Note: the PDK is modified. The flow below ran on IHP SG13G2 with a modified .lib file, in which the cells' delays, pin capacitances and power were randomly rescaled. The results are therefore not those of the original IHP SG13G2. The other PDK files (.lef, .gds, wire RC) are unchanged.

## src/rtl/riscv_pkg.sv

```systemverilog
// Shared RISC-V core constants used by the fetch stage and its queues.
package riscv_pkg;

  localparam int          XLEN        = 32;
  localparam int          ILEN        = 32;
  localparam logic [31:0] NOP_INSTR   = 32'h0000_0013;
  localparam int          INSTR_BYTES = 4;

endpackage

```

## src/rtl/fetch_queue.sv

```systemverilog
// Small synchronous FIFO with flush; used both for fetched instructions and
// for the PCs of requests still waiting on an imem response.
module fetch_queue #(
  parameter  int WIDTH = 32,
  parameter  int DEPTH = 2,
  localparam int AW    = (DEPTH > 1) ? $clog2(DEPTH) : 1,
  localparam int CW    = $clog2(DEPTH + 1)
) (
  input  logic             clk,
  input  logic             rst,
  input  logic             push,
  input  logic [WIDTH-1:0] push_data,
  input  logic             pop,
  input  logic             flush,
  output logic [WIDTH-1:0] head,
  output logic [CW-1:0]    count,
  output logic             full,
  output logic             empty
);

  logic [WIDTH-1:0] mem [DEPTH];
  logic [AW-1:0]    rd_ptr;
  logic [AW-1:0]    wr_ptr;
  logic             do_push;
  logic             do_pop;

  function automatic logic [AW-1:0] next_ptr(input logic [AW-1:0] p);
    return (p == AW'(DEPTH - 1)) ? '0 : p + 1'b1;
  endfunction

  assign full    = (count == CW'(DEPTH));
  assign empty   = (count == '0);
  assign do_pop  = pop && !empty;
  // A push into a full FIFO is accepted only when the head leaves in the same cycle.
  assign do_push = push && (!full || do_pop);
  assign head    = mem[rd_ptr];

  always_ff @(posedge clk) begin
    if (do_push && !flush) begin
      mem[wr_ptr] <= push_data;
    end
  end

  always_ff @(posedge clk or negedge rst) begin
    if (!rst) begin
      rd_ptr <= '0;
      wr_ptr <= '0;
      count  <= '0;
    end else if (flush) begin
      rd_ptr <= '0;
      wr_ptr <= '0;
      count  <= '0;
    end else begin
      if (do_push) begin
        wr_ptr <= next_ptr(wr_ptr);
      end
      if (do_pop) begin
        rd_ptr <= next_ptr(rd_ptr);
      end
      case ({do_push, do_pop})
        2'b10:   count <= count + 1'b1;
        2'b01:   count <= count - 1'b1;
        default: count <= count;
      endcase
    end
  end

endmodule

```

## src/rtl/fetch_unit.sv

```systemverilog
// Instruction-fetch stage: next-PC selection, credit-limited imem issue,
// in-order instruction buffering and redirect flush with stale-response discard.
module fetch_unit #(
  parameter int XLEN    = riscv_pkg::XLEN,
  parameter int QDEPTH  = 2,
  parameter int MAX_OUT = 2
) (
  input  logic            clk,
  input  logic            rst,
  input  logic [XLEN-1:0] pc_i,
  output logic [XLEN-1:0] pc_next_o,
  input  logic            redirect_i,
  input  logic [XLEN-1:0] redirect_pc_i,
  output logic            imem_req_o,
  output logic [XLEN-1:0] imem_addr_o,
  input  logic            imem_gnt_i,
  input  logic            imem_rvalid_i,
  input  logic [31:0]     imem_rdata_i,
  output logic            dec_valid_o,
  output logic [31:0]     dec_instr_o,
  output logic [XLEN-1:0] dec_pc_o,
  output logic [XLEN-1:0] dec_pc_plus4_o,
  input  logic            dec_ready_i
);

  localparam int              ILEN = riscv_pkg::ILEN;
  localparam int              QCW  = $clog2(QDEPTH + 1);
  localparam int              OCW  = $clog2(MAX_OUT + 1);
  localparam int              SW   = QCW + 1;
  localparam logic [XLEN-1:0] STEP = XLEN'(riscv_pkg::INSTR_BYTES);

  logic [QCW-1:0]       q_count;
  logic                 q_full;
  logic                 q_empty;
  logic [ILEN+XLEN-1:0] q_head;
  logic [OCW-1:0]       inflight;
  logic [OCW-1:0]       discard;
  logic                 pcq_full;
  logic                 pcq_empty;
  logic [XLEN-1:0]      rsp_pc;
  logic [SW-1:0]        occupancy;
  logic                 fire;
  logic                 rsp_take;
  logic                 rsp_keep;
  logic                 pop;

  // Slots already promised: buffered entries plus responses that will still be kept.
  assign occupancy  = SW'(q_count) + SW'(inflight) - SW'(discard);
  assign imem_req_o = rst && !redirect_i && !q_full && !pcq_full
                      && (occupancy < SW'(QDEPTH));
  assign imem_addr_o = pc_i;
  assign fire        = imem_req_o && imem_gnt_i;

  assign pc_next_o = redirect_i ? redirect_pc_i :
                     fire       ? pc_i + STEP   : pc_i;

  assign rsp_take = imem_rvalid_i && !pcq_empty;
  assign rsp_keep = rsp_take && !redirect_i && (discard == '0);
  assign pop      = !q_empty && dec_ready_i;

  // The PC FIFO occupancy doubles as the outstanding-request count.
  fetch_queue #(
    .WIDTH (XLEN),
    .DEPTH (MAX_OUT)
  ) u_pc_fifo (
    .clk       (clk),
    .rst       (rst),
    .push      (fire),
    .push_data (pc_i),
    .pop       (rsp_take),
    .flush     (1'b0),
    .head      (rsp_pc),
    .count     (inflight),
    .full      (pcq_full),
    .empty     (pcq_empty)
  );

  fetch_queue #(
    .WIDTH (ILEN + XLEN),
    .DEPTH (QDEPTH)
  ) u_instr_queue (
    .clk       (clk),
    .rst       (rst),
    .push      (rsp_keep),
    .push_data ({imem_rdata_i, rsp_pc}),
    .pop       (pop),
    .flush     (redirect_i),
    .head      (q_head),
    .count     (q_count),
    .full      (q_full),
    .empty     (q_empty)
  );

  assign dec_valid_o    = !q_empty;
  assign dec_instr_o    = q_head[XLEN +: ILEN];
  assign dec_pc_o       = q_head[XLEN-1:0];
  assign dec_pc_plus4_o = dec_pc_o + STEP;

  // On redirect every response still outstanding after this cycle is stale.
  always_ff @(posedge clk or negedge rst) begin
    if (!rst) begin
      discard <= '0;
    end else if (redirect_i) begin
      discard <= inflight - OCW'(rsp_take);
    end else if (rsp_take && (discard != '0)) begin
      discard <= discard - 1'b1;
    end
  end

endmodule

```

## config.mk

```make
export PLATFORM = ihp-sg13g2
export DESIGN_NAME = fetch_unit
export DESIGN_NICKNAME = d
export VERILOG_FILES = /design/src/rtl/riscv_pkg.sv /design/src/rtl/fetch_queue.sv /design/src/rtl/fetch_unit.sv
export SDC_FILE = /design/constraint.sdc
export NUM_CORES = 1
export LEC_CHECK = 0
export BUFFER_PORTS_ARGS = -buffer_cell sg13g2_buf_2
export CORE_ASPECT_RATIO = 1.5
export CORE_MARGIN = 20
export CORE_UTILIZATION = 60
export CTS_CLUSTER_DIAMETER = 40
export DETAILED_ROUTE_END_ITERATION = 8
export GPL_TIMING_DRIVEN = 0
export LIB_FILES = /design/modified/sg13g2_stdcell_typ_1p20V_25C.lib
export PLACE_DENSITY = 0.88
export RECOVER_POWER = 25
export SLEW_MARGIN = 40
export SYNTH_ARGS = -nofsm -noshare
export SYNTH_HDL_FRONTEND = slang
export SYNTH_HIERARCHICAL = 1
export SYNTH_SLANG_ARGS = --single-unit
export TNS_END_PERCENT = 50
```

## constraint.sdc

```tcl
create_clock -name clk -period 3.2 [get_ports clk]
set_input_delay 0 -clock clk [delete_from_list [all_inputs] [get_ports clk]]
set_output_delay 0 -clock clk [all_outputs]
set_load 0.01 [all_outputs]
```

## ihp-sg13g2_excerpts/config.mk

```make
# Excerpt of ihp-sg13g2/config.mk
# A value set with ?= is a default, which the design's own settings replace.
export DONT_USE_CELLS += \
sg13g2_lgcp_1 \
sg13g2_sighold \
sg13g2_slgcp_1 \
sg13g2_dfrbp_2
export MIN_ROUTING_LAYER    ?= Metal2
export MAX_ROUTING_LAYER    ?= Metal5
```

## ihp-sg13g2_excerpts/tech.lef

```lef
# Excerpt of ihp-sg13g2/lef/sg13g2_tech.lef
LAYER Metal2
  TYPE ROUTING ;
  DIRECTION VERTICAL ;
  PITCH 0.48 ;
  WIDTH 0.20 ;
END Metal2
LAYER Metal3
  TYPE ROUTING ;
  DIRECTION HORIZONTAL ;
  PITCH 0.42 ;
  WIDTH 0.20 ;
END Metal3
LAYER Metal4
  TYPE ROUTING ;
  DIRECTION VERTICAL ;
  PITCH 0.48 ;
  WIDTH 0.20 ;
END Metal4
LAYER Metal5
  TYPE ROUTING ;
  DIRECTION HORIZONTAL ;
  PITCH 0.42 ;
  WIDTH 0.20 ;
END Metal5
# Excerpt of ihp-sg13g2/lef/sg13g2_stdcell.lef
SITE CoreSite
  CLASS CORE ;
  SIZE 0.48 BY 3.78 ;
END CoreSite
```

## ihp-sg13g2_excerpts/setRC.tcl

```tcl
# Excerpt of ihp-sg13g2/setRC.tcl
# Resistance in kohm and capacitance in pF, per um of wire. Final timing uses extracted values instead.
set_layer_rc -layer Metal2 -resistance 2.53519E-03 -capacitance 1.69121E-04
set_layer_rc -layer Metal3 -resistance 1.54329E-03 -capacitance 1.82832E-04
set_layer_rc -layer Metal4 -resistance 6.31424E-04 -capacitance 1.66454E-04
set_layer_rc -layer Metal5 -resistance 6.84051E-04 -capacitance 8.57431E-05
set_wire_rc -signal -resistance 2.07259E-03 -capacitance 1.73072E-04
set_wire_rc -clock -resistance 2.48603E-03 -capacitance 1.44812E-04
```

## ihp-sg13g2_excerpts/modified/cells.lib

```liberty
/* Modified .lib (not the original IHP SG13G2 values) */
/* An excerpt, not the whole library; the values are the modified ones that the flow read. Cells:
   for some kinds of gate, the type with the most total area after synthesis. It also covers part of
   the worst setup path after layout. Delay tables are given for some arcs of that path, cut to the
   rows and columns near its slews and loads. Where several tables fit an arc's edges, the slowest
   sets its delay; tables that set no delay on this path are left out. Further tables are examples,
   with their first few index points only. Other cells, attributes and tables are omitted. */
/* /design/modified/sg13g2_stdcell_typ_1p20V_25C.lib (modified) */
library (sg13g2_stdcell_typ_1p20V_25C) {
  delay_model : table_lookup;
  capacitive_load_unit (1,pf);
  leakage_power_unit : "1pW";
  time_unit : "1ns";
  voltage_unit : "1V";
  input_threshold_pct_fall : 50;
  input_threshold_pct_rise : 50;
  nom_voltage : 1.2;
  output_threshold_pct_fall : 50;
  output_threshold_pct_rise : 50;
  slew_lower_threshold_pct_fall : 20;
  slew_lower_threshold_pct_rise : 20;
  slew_upper_threshold_pct_fall : 80;
  slew_upper_threshold_pct_rise : 80;
  power_lut_template (POWER_7x7ds1) {
    variable_1 : input_transition_time;
    variable_2 : total_output_net_capacitance;
  }
  lu_table_template (TIMING_DELAY_7x7ds1) {
    variable_1 : input_net_transition;
    variable_2 : total_output_net_capacitance;
  }
  power_lut_template (passive_POWER_7x1ds1) {
    variable_1 : input_transition_time;
  }
  cell (sg13g2_a21o_1) {
    area : 12.7008;
    cell_leakage_power : 215.283;
    pin (X) {
      direction : "output";
      function : "((A1*A2)+B1)";
      timing () {
        related_pin : "A1";
        timing_sense : positive_unate;
        timing_type : combinational;
        cell_rise (TIMING_DELAY_7x7ds1) {
          index_1 ("0.0186, 0.0966");
          index_2 ("0.001, 0.0234");
          values ( \
            "0.0726918, 0.136314", \
            "0.104979, 0.168713" \
          );
        }
      }
    }
    pin (A1) {
      direction : "input";
      capacitance : 0.00331545;
    }
    pin (A2) {
      direction : "input";
      capacitance : 0.00342495;
    }
    pin (B1) {
      direction : "input";
      capacitance : 0.00321059;
    }
  }
  cell (sg13g2_and2_1) {
    area : 9.072;
    cell_leakage_power : 210.543;
    pin (X) {
      direction : "output";
      function : "(A*B)";
      timing () {
        related_pin : "A";
        timing_sense : positive_unate;
        timing_type : combinational;
        cell_rise (TIMING_DELAY_7x7ds1) {
          index_1 ("0.0186, 0.0966, 0.174");
          index_2 ("0.001, 0.0234, 0.039");
          values ( \
            "0.0669605, 0.136433, 0.180573", \
            "0.0994721, 0.169927, 0.213991", \
            "0.120807, 0.192097, 0.236388" \
          );
        }
      }
    }
    pin (A) {
      direction : "input";
      capacitance : 0.00312735;
    }
    pin (B) {
      direction : "input";
      capacitance : 0.00311943;
    }
  }
  cell (sg13g2_buf_1) {
    area : 7.2576;
    pin (X) {
      direction : "output";
      function : "A";
      timing () {
        related_pin : "A";
        timing_sense : positive_unate;
        timing_type : combinational;
        cell_fall (TIMING_DELAY_7x7ds1) {
          index_1 ("0.0186, 0.0966, 0.174");
          index_2 ("0.0234, 0.039");
          values ( \
            "0.105733, 0.139919", \
            "0.139293, 0.173543", \
            "0.160195, 0.194552" \
          );
        }
      }
    }
    pin (A) {
      direction : "input";
      capacitance : 0.00215022;
    }
  }
  cell (sg13g2_buf_8) {
    area : 23.5872;
    cell_leakage_power : 1177.57;
    pin (X) {
      direction : "output";
      function : "A";
    }
    pin (A) {
      direction : "input";
      capacitance : 0.00813749;
    }
  }
  cell (sg13g2_dfrbpq_1) {
    area : 48.9888;
    cell_leakage_power : 765.774;
    pin (Q) {
      direction : "output";
      function : "IQ";
      timing () {
        related_pin : "CLK";
        timing_sense : non_unate;
        timing_type : rising_edge;
        cell_rise (TIMING_DELAY_7x7ds1) {
          index_1 ("0.0186, 0.0966, 0.174");
          index_2 ("0.001, 0.0234");
          values ( \
            "0.175069, 0.248143", \
            "0.217149, 0.290866", \
            "0.245898, 0.31948" \
          );
        }
      }
    }
    pin (CLK) {
      direction : "input";
      capacitance : 0.0026312;
      internal_power () {
        rise_power (passive_POWER_7x1ds1) {
          index_1 ("0.0186, 0.0966, 0.174");
          values ( \
            "0.00817463, 0.00788877, 0.00790831" \
          );
        }
      }
    }
    pin (D) {
      direction : "input";
      capacitance : 0.00134864;
    }
    pin (RESET_B) {
      direction : "input";
      capacitance : 0.00483233;
    }
    ff (IQ,IQN) {
      clear : "RESET_B'";
      clocked_on : "CLK";
      next_state : "D";
    }
  }
  cell (sg13g2_inv_1) {
    area : 5.4432;
    cell_leakage_power : 60.4831;
    pin (Y) {
      direction : "output";
      function : "!(A)";
      timing () {
        related_pin : "A";
        timing_sense : negative_unate;
        timing_type : combinational;
        cell_rise (TIMING_DELAY_7x7ds1) {
          index_1 ("0.0186, 0.0966, 0.174");
          index_2 ("0.001, 0.0234, 0.039");
          values ( \
            "0.0217986, 0.0899907, 0.135825", \
            "0.0422234, 0.135022, 0.182683", \
            "0.0524269, 0.170692, 0.223911" \
          );
        }
      }
    }
    pin (A) {
      direction : "input";
      capacitance : 0.00352696;
    }
  }
  cell (sg13g2_mux2_1) {
    area : 18.144;
    cell_leakage_power : 399.069;
    pin (X) {
      direction : "output";
      function : "(!S*A0)+(S*A1)";
      timing () {
        related_pin : "S";
        timing_sense : negative_unate;
        timing_type : combinational;
        when : "(A0 * !A1)";
        cell_fall (TIMING_DELAY_7x7ds1) {
          index_1 ("0.174, 0.3294, 0.6408");
          index_2 ("0.001, 0.0234, 0.039");
          values ( \
            "0.170074, 0.228055, 0.260085", \
            "0.196928, 0.254991, 0.286934", \
            "0.236207, 0.294291, 0.326317" \
          );
        }
      }
      internal_power () {
        related_pin : "S";
        rise_power (POWER_7x7ds1) {
          index_1 ("0.0186, 0.0966");
          index_2 ("0.001, 0.0234");
          values ( \
            "0.0106198, 0.0110651", \
            "0.010513, 0.0109357" \
          );
        }
      }
    }
    pin (A0) {
      direction : "input";
      capacitance : 0.00297519;
    }
    pin (A1) {
      direction : "input";
      capacitance : 0.00308653;
    }
    pin (S) {
      direction : "input";
      capacitance : 0.00540383;
    }
  }
  cell (sg13g2_nand2b_1) {
    area : 9.072;
    pin (Y) {
      direction : "output";
      function : "!(!A_N*B)";
      timing () {
        related_pin : "A_N";
        timing_sense : positive_unate;
        timing_type : combinational;
        cell_fall (TIMING_DELAY_7x7ds1) {
          index_1 ("0.0186, 0.0966");
          index_2 ("0.001, 0.0234");
          values ( \
            "0.0432287, 0.109493", \
            "0.0654521, 0.132126" \
          );
        }
      }
    }
    pin (A_N) {
      direction : "input";
      capacitance : 0.00233187;
    }
    pin (B) {
      direction : "input";
      capacitance : 0.00314638;
    }
  }
  cell (sg13g2_nand3_1) {
    area : 9.072;
    cell_leakage_power : 131.649;
    pin (Y) {
      direction : "output";
      function : "!(A*B*C)";
      internal_power () {
        related_pin : "C";
        rise_power (POWER_7x7ds1) {
          index_1 ("0.0186, 0.0966, 0.174");
          index_2 ("0.001, 0.0234");
          values ( \
            "0.00256121, 0.00257419", \
            "0.00233, 0.00245799", \
            "0.00239522, 0.00239657" \
          );
        }
      }
    }
    pin (A) {
      direction : "input";
      capacitance : 0.00299496;
    }
    pin (B) {
      direction : "input";
      capacitance : 0.00312987;
    }
    pin (C) {
      direction : "input";
      capacitance : 0.00309834;
    }
  }
  cell (sg13g2_nor2_1) {
    area : 7.2576;
    cell_leakage_power : 82.9235;
    pin (Y) {
      direction : "output";
      function : "!(A+B)";
      timing () {
        related_pin : "A";
        timing_sense : negative_unate;
        timing_type : combinational;
        cell_fall (TIMING_DELAY_7x7ds1) {
          index_1 ("0.0186, 0.0966, 0.174");
          index_2 ("0.001, 0.0234");
          values ( \
            "0.0201176, 0.0613276", \
            "0.0411494, 0.0985976", \
            "0.0532103, 0.126916" \
          );
        }
      }
    }
    pin (A) {
      direction : "input";
      capacitance : 0.00276702;
    }
    pin (B) {
      direction : "input";
      capacitance : 0.00265634;
    }
  }
  cell (sg13g2_o21ai_1) {
    area : 9.072;
    cell_leakage_power : 121.574;
    pin (Y) {
      direction : "output";
      function : "!((A1+A2)*B1)";
      timing () {
        related_pin : "B1";
        timing_sense : negative_unate;
        timing_type : combinational;
        when : "(!A1 * A2)";
        cell_fall (TIMING_DELAY_7x7ds1) {
          index_1 ("0.0186, 0.0966, 0.174, 0.3294");
          index_2 ("0.001, 0.0234, 0.039");
          values ( \
            "0.0213727, 0.0877947, 0.132779", \
            "0.0359231, 0.115433, 0.161095", \
            "0.0436496, 0.139061, 0.18782", \
            "0.0535349, 0.175494, 0.232592" \
          );
        }
      }
    }
    pin (A1) {
      direction : "input";
      capacitance : 0.00330412;
    }
    pin (A2) {
      direction : "input";
      capacitance : 0.00327379;
    }
    pin (B1) {
      direction : "input";
      capacitance : 0.00314544;
    }
  }
  cell (sg13g2_or2_1) {
    area : 9.072;
    cell_leakage_power : 194.173;
    pin (X) {
      direction : "output";
      function : "(A+B)";
      timing () {
        related_pin : "A";
        timing_sense : positive_unate;
        timing_type : combinational;
        cell_rise (TIMING_DELAY_7x7ds1) {
          index_1 ("0.0186, 0.0966");
          index_2 ("0.001, 0.0234, 0.039");
          values ( \
            "0.038893, 0.0844153, 0.114384", \
            "0.064536, 0.110419, 0.140425" \
          );
        }
      }
    }
    pin (A) {
      direction : "input";
      capacitance : 0.00261688;
    }
    pin (B) {
      direction : "input";
      capacitance : 0.00243495;
    }
  }
  cell (sg13g2_tiehi) {
    area : 7.2576;
    cell_leakage_power : 121.358;
    pin (L_HI) {
      direction : "output";
      function : "1";
    }
  }
  cell (sg13g2_xnor2_1) {
    area : 14.5152;
    cell_leakage_power : 387.586;
    pin (Y) {
      direction : "output";
      function : "!(A^B)";
      timing () {
        related_pin : "A";
        timing_sense : non_unate;
        timing_type : combinational;
        cell_rise (TIMING_DELAY_7x7ds1) {
          index_1 ("0.0186, 0.0966");
          index_2 ("0.001, 0.0234, 0.039");
          values ( \
            "0.041885, 0.14354, 0.212787", \
            "0.0630921, 0.168309, 0.237837" \
          );
        }
      }
    }
    pin (A) {
      direction : "input";
      capacitance : 0.00736454;
    }
    pin (B) {
      direction : "input";
      capacitance : 0.00666569;
    }
  }
}
```

(results with the modified .lib)
## The excerpt's cells in the synthesized netlist

Instances and area:

| library cell | number | total area (µm²) |
|---|---|---|
| dfrbpq_1 | 202 | 9895.7 |
| mux2_1 | 287 | 5207.3 |
| nand3_1 | 64 | 580.6 |
| buf_8 | 20 | 471.7 |
| buf_1 | 57 | 413.7 |
| a21o_1 | 31 | 393.7 |
| xnor2_1 | 22 | 319.3 |
| nand2b_1 | 35 | 317.5 |
| nor2_1 | 39 | 283.0 |
| o21ai_1 | 17 | 154.2 |
| and2_1 | 15 | 136.1 |
| inv_1 | 12 | 65.3 |
| or2_1 | 2 | 18.1 |
| tiehi | 2 | 14.5 |
| other types (25) | 179 | 2175.4 |
| all cells | 984 | 20446.4 |

## Worst setup path after layout, arc by arc

Extracted parasitics: loads include the wires, and delays are computed at the effective capacitance, not at the whole load.

| start of the path | value |
|---|---|
| kind | register to register |
| clock arrival at the launching flip-flop | 0.2790 ns |

Arc by arc:

| library cell | arc | edges | wire delay to the input (ns) | slew at the input (ns) | fanout | output load (pF) | cell delay (ns) | output arrival (ns) |
|---|---|---|---|---|---|---|---|---|
| dfrbpq_1 | CLK->Q | rise->rise | 0.0000 | 0.0238 | 4 | 0.0170 | 0.2301 | 0.5091 |
| buf_1 | A->X | rise->rise | 0.0001 | 0.0863 | 8 | 0.0372 | 0.1793 | 0.6885 |
| nor2_1 | A->Y | rise->fall | 0.0005 | 0.1538 | 2 | 0.0078 | 0.0712 | 0.7602 |
| nand2b_1 | A_N->Y | fall->fall | 0.0001 | 0.0463 | 1 | 0.0025 | 0.0555 | 0.8157 |
| buf_1 | A->X | fall->fall | 0.0000 | 0.0212 | 7 | 0.0300 | 0.1210 | 0.9368 |
| nor4_1 | D->Y | fall->rise | 0.0004 | 0.0965 | 1 | 0.0035 | 0.1009 | 1.0380 |
| buf_1 | A->X | rise->rise | 0.0000 | 0.1064 | 6 | 0.0272 | 0.1591 | 1.1972 |
| o21ai_1 | B1->Y | rise->fall | 0.0003 | 0.1149 | 3 | 0.0225 | 0.1174 | 1.3148 |
| nor3_1 | C->Y | fall->rise | 0.0006 | 0.1093 | 2 | 0.0077 | 0.1158 | 1.4313 |
| dlygate4sd3_1 | A->X | rise->rise | 0.0001 | 0.1119 | 3 | 0.0343 | 0.4902 | 1.9216 |
| buf_1 | A->X | rise->rise | 0.0004 | 0.1492 | 8 | 0.1332 | 0.4581 | 2.3801 |
| buf_16 | A->X | rise->rise | 0.0011 | 0.5318 | 3 | 0.0355 | 0.1894 | 2.5707 |
| buf_1 | A->X | rise->rise | 0.0012 | 0.0440 | 8 | 0.0715 | 0.2538 | 2.8257 |
| mux2_1 | S->X | rise->fall | 0.0031 | 0.2890 | 1 | 0.0072 | 0.2061 | 3.0348 |

| at the end point | value |
|---|---|
| arrival time | 3.0349 ns |
| required time | 3.3456 ns |
| path slack | 0.3107 ns |

(results with the modified .lib)
==> results.cfg <==
[run_status]
outcome = finished, final reports clean

[logic_synthesis]
synth.avg_cell_area_sq_um = 20.78
ys_ff_latch = 202
ys.warnings.count = 5
synth_cells = 984
yosysSeqAreaShare_pct = 48.40
synth_top_cell_area_share_pct = 48.40
syn_area_sq_mm = 0.02045
synth.area.top_cells = dfrbpq_1 48%, mux2_1 25%, nand3_1 2.8%
synth_top_area_cell = dfrbpq_1
synth_cell_types = 39

[critical_path]
required_ps = 3350
cp-end-kind = flip-flop
cp-start-kind = flip-flop
critPathMaxFanout = 8
ff2ff_setup_slack_ps = 310
path_class = reg2reg
cp.arrival_ps = 3030

[timing]
fin_crit_sh_pct = 90.29
fin_crit_ps = 2889
setup_violations = 0
final.setup.tns_ps = 0
rsz0062_at_grt = false
drv_fanout = 0
timing_hold_violations_final = 0
fmax_mhz = 346.1
tightest_slew_ps = 531.8
max_slew_margin_pct = 78.79
slew_viol_final = 0
clock_skew_ps = 6.422

[clock_tree]
clk_latency_ps = 280
htreeDepth = 2
clockBufferDepth = 3
cts.sinks = 202
path_clk_slew_ps = 30
cts_buffers = 32
tritoncts = done
cts_resized = 0
hold_buffers = 66
cts_root_buf = buf_8
post-cts-setup-buffers = 0

[floorplanning]
coreArea_sq_mm = 0.03351
n_tap_cell = 0
io_pins = 264
die_y_um = 266.1
dieWidth_um = 190.7
start_util_pct = 61.02
dieArea_sq_mm = 0.05075
row_count = 59

[detailed_routing]
vias = 9035
drc = 0
drt-metal2-wl_mm = 24.19
drt_wl_total_mm = 46.31
drt_iter0_markers = 496
dr_wl_metal4_mm = 2.859
avgRoutedWirePerCell_um = 29.03
route.metal3.wl_mm = 19.24
ant_nets = 0
vias_per_cell = 5.665
drtPass1Iterations = 5

[power_and_ir_drop]
p_total_mw = 6.078
power_density_mw_per_mm2 = 226.3
peakVddDrop_mv = 4.130
leakage_nw = 1186

[grt]
grt_max_degree = 9
grt_pass1_vias = 9333
grt_pass1_wl_mm = 68.73
grt_usage_pct = 11.89
grt_overflow_total = 0
antenna_found_initial = 0

[finish]
num_antenna_cells = 0
final_nets = 1693
drive_above_1_share_pct = 18.18
final_common_cell = mux2_1
final_cell_mix = 287 x mux2_1, 213 x buf_2, 202 x dfrbpq_1, 192 x tiehi, 182 x buf_1
area_delta_synth_final_pct = 31.34
fill_cells = 1200

[worst_hold_path]
hp-class = in2reg

[job]
cap_violations = 0

[placement]
hpwl_mm = 34.95
place_congestion = 0.5904
port_buffers = 261
-- stage by stage --
stage                     instances  hold slack [ps]  util, %  instance area [sq um]  setup slack [ps]
after detailed placement       1491            180.3    73.42                  24600             513.1
after global routing           1595            28.35    80.15                  26850             117.0
after CTS                      1595            7.905    80.92                  27110             389.9
after global placement         1440            179.0    72.31                  24230              1166
final                          1595            25.21    80.15                  26850             310.7
after floorplan                1179            60.90        -                  21860              1447
-- area by class of cell --
class                      count  area (sq um)  area share, %
inverter                      13         72.58         0.2703
clock buffer                  35          1406          5.236
clock inverter                 3         29.03         0.1081
sequential                   202          9896          36.85
timing repair buffer         378          3705          13.80
tie                          198          1437          5.351
multi-input combinational    660          8998          33.50
buffer                       106          1312          4.885
-- cell families (layout without fill, tap and decap cells) --
family	count (synthesis)	after routing	synth area share [%]
flip-flops	202	202	48.40
AND/OR/NAND/NOR	266	266	12.11
AO/OA/AOI/OAI	69	69	3.718
multiplexers	290	290	25.76
buffers and inverters	119	535	7.419
other	3	198	0.1065
XOR/XNOR	35	35	2.485
-- path summary, 6_finish.rpt --
path,cells after the start,end,start
worst max-delay path,13,u_instr_queue/mem[0][33]$_DFFE_PP_,u_pc_fifo/count[0]$_DFFE_PN0P_
worst max register to register,13,u_instr_queue/mem[0][33]$_DFFE_PP_,u_pc_fifo/count[0]$_DFFE_PN0P_
worst min-delay path,4,u_pc_fifo/count[1]$_DFFE_PN0P_,imem_gnt_i
min in group asynchronous,2,u_pc_fifo/wr_ptr$_DFFE_PN0P_,rst
worst min register to register,1,u_pc_fifo/mem[0][28]$_DFFE_PP_,u_pc_fifo/mem[0][28]$_DFFE_PP_
max in group asynchronous,3,u_pc_fifo/count[0]$_DFFE_PN0P_,rst
-- synth_stat cells --
library cell,n
a21o_1,31
a21oi_1,15
a221oi_1,3
a22oi_1,3
and2_1,15
and3_1,3
and3_2,5
and4_1,7
and4_2,1
buf_1,57
buf_16,8
buf_2,20
buf_4,1
buf_8,20
dfrbpq_1,202
inv_1,12
inv_2,1
mux2_1,287
mux2_2,3
nand2_1,39
nand2_2,1
nand2b_1,35
nand2b_2,1
nand3_1,64
nand3b_1,8
nand4_1,14
nor2_1,39
nor2b_1,9
nor3_1,13
nor3_2,5
nor4_1,2
nor4_2,2
o21ai_1,17
or2_1,2
or3_1,1
tiehi,2
tielo,1
xnor2_1,22
xor2_1,13
-- where the power goes --
group	switching [mW]	internal [mW]
registers	0.103	2.82
clock network	0.694	1.48
logic	0.430	0.543
-- sequential cells by signal, indices dropped and copies added, names as in the netlist, 2 cells and up --
name and count:
u_instr_queue/mem 128, u_pc_fifo/mem 64, discard 2, u_instr_queue/count 2, u_pc_fifo/count 2
-- metal layers --
metal	global-route usage, %	vias to the layer above	share of wire (%)
Metal1	-	4624	-
Metal2	30.77	4093	52
Metal3	16.91	312	42
Metal4	1.779	6	6.2
Metal5	0	-	0.030
-- critical path, cell delays in order, from the launching register on --
cell and delay [ps]:
dfrbpq_1 230, buf_1 180, nor2_1 70, nand2b_1 60, buf_1 120, nor4_1 100
buf_1 160, o21ai_1 120, nor3_1 120, dlygate4sd3_1 490, buf_1 460, buf_16 190
buf_1 250, mux2_1 210
(Power assumes the default switching activity.)
